### src/rtl/skinny_sbox8_seq_ctrl.sv
// Sequencer driving one external masked SKINNY sbox8 over the 16 bytes
// of a two-share 128-bit state, one fresh refresh mask per byte.
module skinny_sbox8_seq_ctrl #(
  parameter int LAT = 4
) (
  input  logic         clk,
  input  logic         rst,
  input  logic         start,
  input  logic [127:0] st0_i,
  input  logic [127:0] st1_i,
  output logic         busy,
  output logic         done,
  output logic [127:0] st0_o,
  output logic [127:0] st1_o,
  input  logic [7:0]   rnd_i,
  input  logic         rnd_valid_i,
  output logic         rnd_ready_o,
  output logic [7:0]   sb_si0,
  output logic [7:0]   sb_si1,
  output logic [7:0]   sb_r,
  input  logic [7:0]   sb_bo0,
  input  logic [7:0]   sb_bo1
);

  typedef enum logic [2:0] {
    IDLE,
    FETCH,
    HOLD,
    CAPT,
    DONE
  } state_t;

  localparam logic [2:0] CNT_LAST = 3'(LAT - 1);

  state_t       state_q;
  logic [127:0] st0_q;
  logic [127:0] st1_q;
  logic [3:0]   idx_q;
  logic [2:0]   cnt_q;
  logic [7:0]   r_q;
  logic         busy_q;
  logic         done_q;
  logic         act;

  always_ff @(posedge clk) begin
    if (rst) begin
      state_q <= IDLE;
      st0_q   <= '0;
      st1_q   <= '0;
      idx_q   <= '0;
      cnt_q   <= '0;
      r_q     <= '0;
      busy_q  <= 1'b0;
      done_q  <= 1'b0;
    end else begin
      done_q <= 1'b0;
      unique case (state_q)
        IDLE: begin
          if (start) begin
            st0_q   <= st0_i;
            st1_q   <= st1_i;
            idx_q   <= '0;
            busy_q  <= 1'b1;
            state_q <= FETCH;
          end
        end
        FETCH: begin
          if (rnd_valid_i) begin
            r_q     <= rnd_i;
            cnt_q   <= '0;
            state_q <= HOLD;
          end
        end
        HOLD: begin
          cnt_q <= cnt_q + 3'd1;
          if (cnt_q == CNT_LAST)
            state_q <= CAPT;
        end
        CAPT: begin
          // share 0 and share 1 are written independently, never merged
          st0_q[{idx_q, 3'b000} +: 8] <= sb_bo0;
          st1_q[{idx_q, 3'b000} +: 8] <= sb_bo1;
          if (idx_q == 4'd15) begin
            busy_q  <= 1'b0;
            done_q  <= 1'b1;
            state_q <= DONE;
          end else begin
            idx_q   <= idx_q + 4'd1;
            state_q <= FETCH;
          end
        end
        DONE: begin
          state_q <= IDLE;
        end
        default: begin
          state_q <= IDLE;
        end
      endcase
    end
  end

  assign act = (state_q == FETCH) ||
               (state_q == HOLD) ||
               (state_q == CAPT);

  always_comb begin
    sb_si0 = '0;
    sb_si1 = '0;
    sb_r   = '0;
    if (act) begin
      sb_si0 = st0_q[{idx_q, 3'b000} +: 8];
      sb_si1 = st1_q[{idx_q, 3'b000} +: 8];
      sb_r   = r_q;
    end
  end

  assign rnd_ready_o = (state_q == FETCH);
  assign busy        = busy_q;
  assign done        = done_q;
  assign st0_o       = st0_q;
  assign st1_o       = st1_q;

endmodule

### config.mk
export PLATFORM = asap7
export DESIGN_NAME = skinny_sbox8_seq_ctrl
export DESIGN_NICKNAME = d
export VERILOG_FILES = /design/src/rtl/skinny_sbox8_seq_ctrl.sv
export SDC_FILE = /design/constraint.sdc
export NUM_CORES = 1
export LEC_CHECK = 0
export BUFFER_PORTS_ARGS = -buffer_cell BUFx4_ASAP7_75t_R
export CAP_MARGIN = 40
export CORE_MARGIN = 1
export CORE_UTILIZATION = 49
export CORNER = TC
export DETAILED_ROUTE_END_ITERATION = 8
export GPL_TIMING_DRIVEN = 0
export PLACE_DENSITY = 0.79
export SLEW_MARGIN = 0
export SYNTH_ARGS = -nofsm -noshare
export SYNTH_HDL_FRONTEND = slang
export SYNTH_SLANG_ARGS = --single-unit
export TNS_END_PERCENT = 30
### constraint.sdc
# times in ps, capacitances in fF
create_clock -name clk -period 360 [get_ports clk]
set_clock_uncertainty 15 [all_clocks]
set_input_delay 72 -clock clk [delete_from_list [all_inputs] [get_ports clk]]
set_output_delay 72 -clock clk [all_outputs]
set_load 1 [all_outputs]
# Word-level counts from Yosys, hierarchy flattened
# Cells that the tools add are included.
# W data, S select, Z words.
[word_totals] elab_cells=62 ff_bits=276
[op_classes] reduce_logical=12 addsub=3 mux=23 eq_ne=10 n_bitwise=1 shift=5
[op_table] cell="$pmux W128 S2" count=2
[op_table] cell="$bwmux W128" count=2
[op_table] cell="$mux W128" count=2
[op_table] cell="$shiftx A128 B8 Y8" count=2
[op_table] cell="$shiftx A8 B9 Y128" count=2
[op_table] cell="$shift A8 B9 Y128 const A" count=1
[op_table] cell="$mux W8" count=3
[op_table] cell="$mux W3" count=5
[op_table] cell="$pmux W3 S4" count=1
[op_table] cell="$ne A2 B2 Y1 const B" count=5
[op_table] cell="$eq A3 B2 Y1 const B" count=3
[op_table] cell="$neg A7 Y9" count=1
[op_table] cell="$reduce_and A3 Y1" count=3
[op_table] cell="$mux W4" count=2
[op_table] cell="$pmux W4 S2" count=1
[op_table] cell="$pmux W3 S2" count=1
[op_table] cell="$reduce_and A2 Y1" count=3
[op_table] cell="$add A4 B1 Y4 const B" count=1
[op_table] cell="$eq A4 B4 Y1 const B" count=1
[op_table] cell="$reduce_bool A2 Y1" count=2
[op_table] cell="$add A3 B1 Y3 const B" count=1
[op_table] cell="$eq A3 B1 Y1 const B" count=1
[op_table] cell="$logic_not A3 Y1" count=1
[op_table] cell="$mux W1" count=3
[op_table] cell="other kinds (4)" count=5

# Logic depth before layout (Yosys ltp)
[depth] word_depth=4 depth_mapped=9

# Worst setup path before layout
# No wires, ideal clock.
[synth_timing] path_kind="register to output" from="register idx_q[0]" to="output sb_si1[3]" slack_ps=-1.7 path_stages_with_launch=7 required_time_ps=273.0 path_buffers=2 arrival_ps=274.7 cell_sequence="DFFHQNx1 BUFx2 NOR2x1 BUFx2 OA211x2 OR4x1 AO221x1"
[synth_between] elab_chain_cells=2
[synth_rtl] item="start: declaration" line_no="38" rtl="logic [3:0] idx_q;"
[synth_rtl] item="start signal: assignment" line_no="88" rtl="idx_q <= idx_q + 4'd1;"
[synth_rtl] item="$shiftx A128 B8 Y8" line_no="112" rtl="sb_si1 = st1_q[{idx_q, 3'b000} +: 8];"
[synth_rtl] item="$mux W8" line_no="110" rtl="if (act) begin"
[synth_rtl] item="end: declaration" line_no="19" rtl="output logic [7:0] sb_si1,"
# No other way between the ends.

# Worst setup path in the final report
[layout_timing] from="register idx_q[1]" to="output sb_si0[1]"
[layout_between] elab_chain_cells=2
[layout_rtl] item="$shiftx A128 B8 Y8" line_no="111" rtl="sb_si0 = st0_q[{idx_q, 3'b000} +: 8];"
[layout_rtl] item="$mux W8" line_no="110"
[layout_rtl] item="end: declaration" line_no="18" rtl="output logic [7:0] sb_si0,"
# No other way between the ends.

==> metrics <==
status=finished with violations; failing checks=negative setup slack; Routed Antenna Nets=0; final worst slack=-120 ps; Req. time, crit path=273 ps; pre-CTS WS=-67.3 ps; Setup Viol. Count Final=26; hold path startpoint=rnd_i[0]; Die X=24.3 microns; crit path launch type=flop; Rel. slew slack=70.5%; vias=25700; # nets final=2967; Port Buf Inserts=559; WS Path Type=reg2out; WL M4=2300 microns; worst path cell trace=INVx2 -> BUFx6f -> BUFx12f -> NAND2x2 -> OA211x2 -> OR4x1 -> AO221x1 -> BUFx4f; cell family contributing the most delay on the critical path=buffers and inverters; first-pass GRT wire length=14700 microns; Syn Area/Cell=0.118 sq um; Most Crowded Layer GR=M2; slowest CP cell=DFFHQNx1; min Tclk post-route=480 ps; worst slew pin tran=94.4 ps; clk buf depth=3; XOR/XNOR Fraction of Synth Area=0.0660%; LEAKAGE=318 nW; Synth area leader=DFFHQNx1; row count=82; fmax=2080 MHz; mapped cell area=243 sq um; Reg clk slew, reported paths=21 ps; Crit path arrival time=393 ps; GR Layer Usage M2=45.1%; H-tree Lvls=1; Yosys reg bits=276; Placer Congestion=0.720; final hold violation count=0; Syn Inst Count=2060; share of cells above drive strength 1=44.5%; placed insts=2783; M4 usage=12.2%; total wire length=11000 microns; Global Route Usage Sum=21.4%; top-area cell type share of the netlist area=33.1%; via density per instance=8.99; highest cell delay on the worst timing path=65 ps; wire length on M3=4820 microns; CTS tree=done; register area share after synthesis=33.1%; Initial Util=49.4%; height of the die=24.3 microns; Initial DRC Count=839; crit path from=idx_q[1]$_SDFFE_PP0P_; post-route cell area=320 sq um; Slew Limit Fails=0; M3 Usage GRT=40.1%; CTS root buffer=BUFx8; combinational family with the most area after synthesis=compound AO/OA/AOI/OAI gates; HPWL after DPL=8770 microns; cell area after placement=305 sq um; Max-cap violations=0; most common cell in the netlist=NAND2x1; simple-gate share of the synthesized area=24.5%; number of fill cells=2663; Design Power=2.78 mW; Congestion Overflow GR=0; Tcrit/Tclk final=133%; # IOs=567; Sink Count=276; count of different cell masters after synthesis=35; Mapped Nets=2344; number of CTS-inserted buffers=17; final core utilization=65.0%; most common library cells after synthesis=NAND2x1 (331), DFFHQNx1 (276), INVx1 (270), OA211x2 (192), AO21x1 (186); Layout Area Growth over Synthesis=31.7%; Compound-Gate Fraction of Synth Area=30.7%; worst-path maximum fanout=6; WL/cell=3.86 microns; maximum VDD drop=3.96 mV; Core Region=493 sq um; drt first pass iters=7; M2 wire length=3200 microns; Reg2Reg Setup Slack=-0.1 ps; vias in the first global route=21700; PD cells=8690 nW/um^2; CP endpoint kind=output port; Clk Latency, worst-skew pair=94 ps; RSZ-0062 raised after global routing=yes; die area=589 sq um; Ys Warns=1; ys async rst share=0%; Buf/Inv on CP=4; Worst Hold Class=in2reg; largest net degree at the start of global routing=24; Non-Filler Instances=2857; DRC=0; diode count=0; adder-cell share of the synthesized area=0%; top_reg_cell synth=DFFHQNx1; worst reg2reg startpoint=state_q[1]$_SDFFE_PP0P_; synth top area cells=DFFHQNx1 (33%), NAND2x1 (12%), OA211x2 (9.2%)
[registers in the layout (all words and copies together), names as in the netlist]
register and flops:
st0_o 128, st1_o 128, done 1, idx_q 4, state_q 3, r_q 8, busy 1, cnt_q 3
[where the power goes]
| part | switching [mW] | total, mW | internal, mW |
|---|---|---|---|
| Clock | 0.354 | 0.747 | 0.393 |
| Sequential | 0.0769 | 1.10 | 1.02 |
| Combinational | 0.436 | 0.933 | 0.497 |
[layer usage]
metal / part of all wire, % / up-vias
M7: 0 / -
M6: 0.054 / 2
M5: 6.5 / 8
M4: 21 / 650
M3: 44 / 3448
M2: 29 / 13100
M1: - / 8457
[placed cells by master, fill, tap and decap left out, drive strengths merged]
| cell type | Yosys | layout |
|---|---|---|
| BUF | 199 | 828 |
| NAND2 | 332 | 332 |
| INV | 273 | 277 |
| DFFHQN | 276 | 276 |
| OA211 | 192 | 192 |
| AO21 | 186 | 186 |
| AND3 | 98 | 98 |
| AO32 | 73 | 73 |
| AO221 | 70 | 70 |
| OA21 | 59 | 59 |
| NOR2 | 54 | 54 |
| AND2 | 50 | 50 |
| AND4 | 41 | 41 |
| OR3 | 35 | 35 |
| AOI221 | 30 | 30 |
| OR2 | 23 | 23 |
| OR4 | 19 | 19 |
| AO22 | 18 | 18 |
| AOI22 | 8 | 8 |
| OAI21 | 8 | 8 |
| OR5 | 6 | 6 |
| AOI21 | 4 | 4 |
| AND5 | 3 | 3 |
| AOI211 | 1 | 1 |
| NAND3 | 1 | 1 |
| XNOR2 | 1 | 1 |
[through the flow]
step,TNS [ps],hold slack [ps]
4_1_cts,-1817,0.0458
3_3_place_gp,-989,36.2
3_5_place_dp,-1053,36.8
2_1_floorplan,0,35.2
5_1_grt,-2027,1.19
6_report,-1909,1.34
[final timing paths]
kind,to,depth (start not counted)
setup reg to reg,st0_o[17]$_SDFFE_PP0P_,8
hold reg to reg,st0_o[100]$_SDFFE_PP0P_,1
setup / recovery,sb_si0[1],8
hold / removal,r_q[0]$_SDFFE_PP0P_,2
[final cells by class]
cell class                 count  area (sq um)  area share, %
buffer                       199          18.5           5.78
clock buffer                  25          6.63           2.07
clock inverter                 4         0.423          0.132
inverter                     273          12.1           3.78
multi-input combinational   1312           136           42.4
sequential                   276          80.5           25.1
tap                          164          4.78           1.49
timing repair buffer         604          61.5           19.2
[repair_timing]
action	CTS	global route
gates cloned	3	0
resized for setup	105	27
pin swaps	41	27
hold buffers	26	4
endpoints found under the setup margin	29	71
setup buffers	9	3
hold endpoints to repair	26	4
[kinds of logic after synthesis]
family,after synthesis
buffers and inverters,472
DFF,276
AOI/OAI and AO/OA,649
xor gates and xnor gates,1
and+or+nand+nor,662
Power figures use the tool's default switching activity.
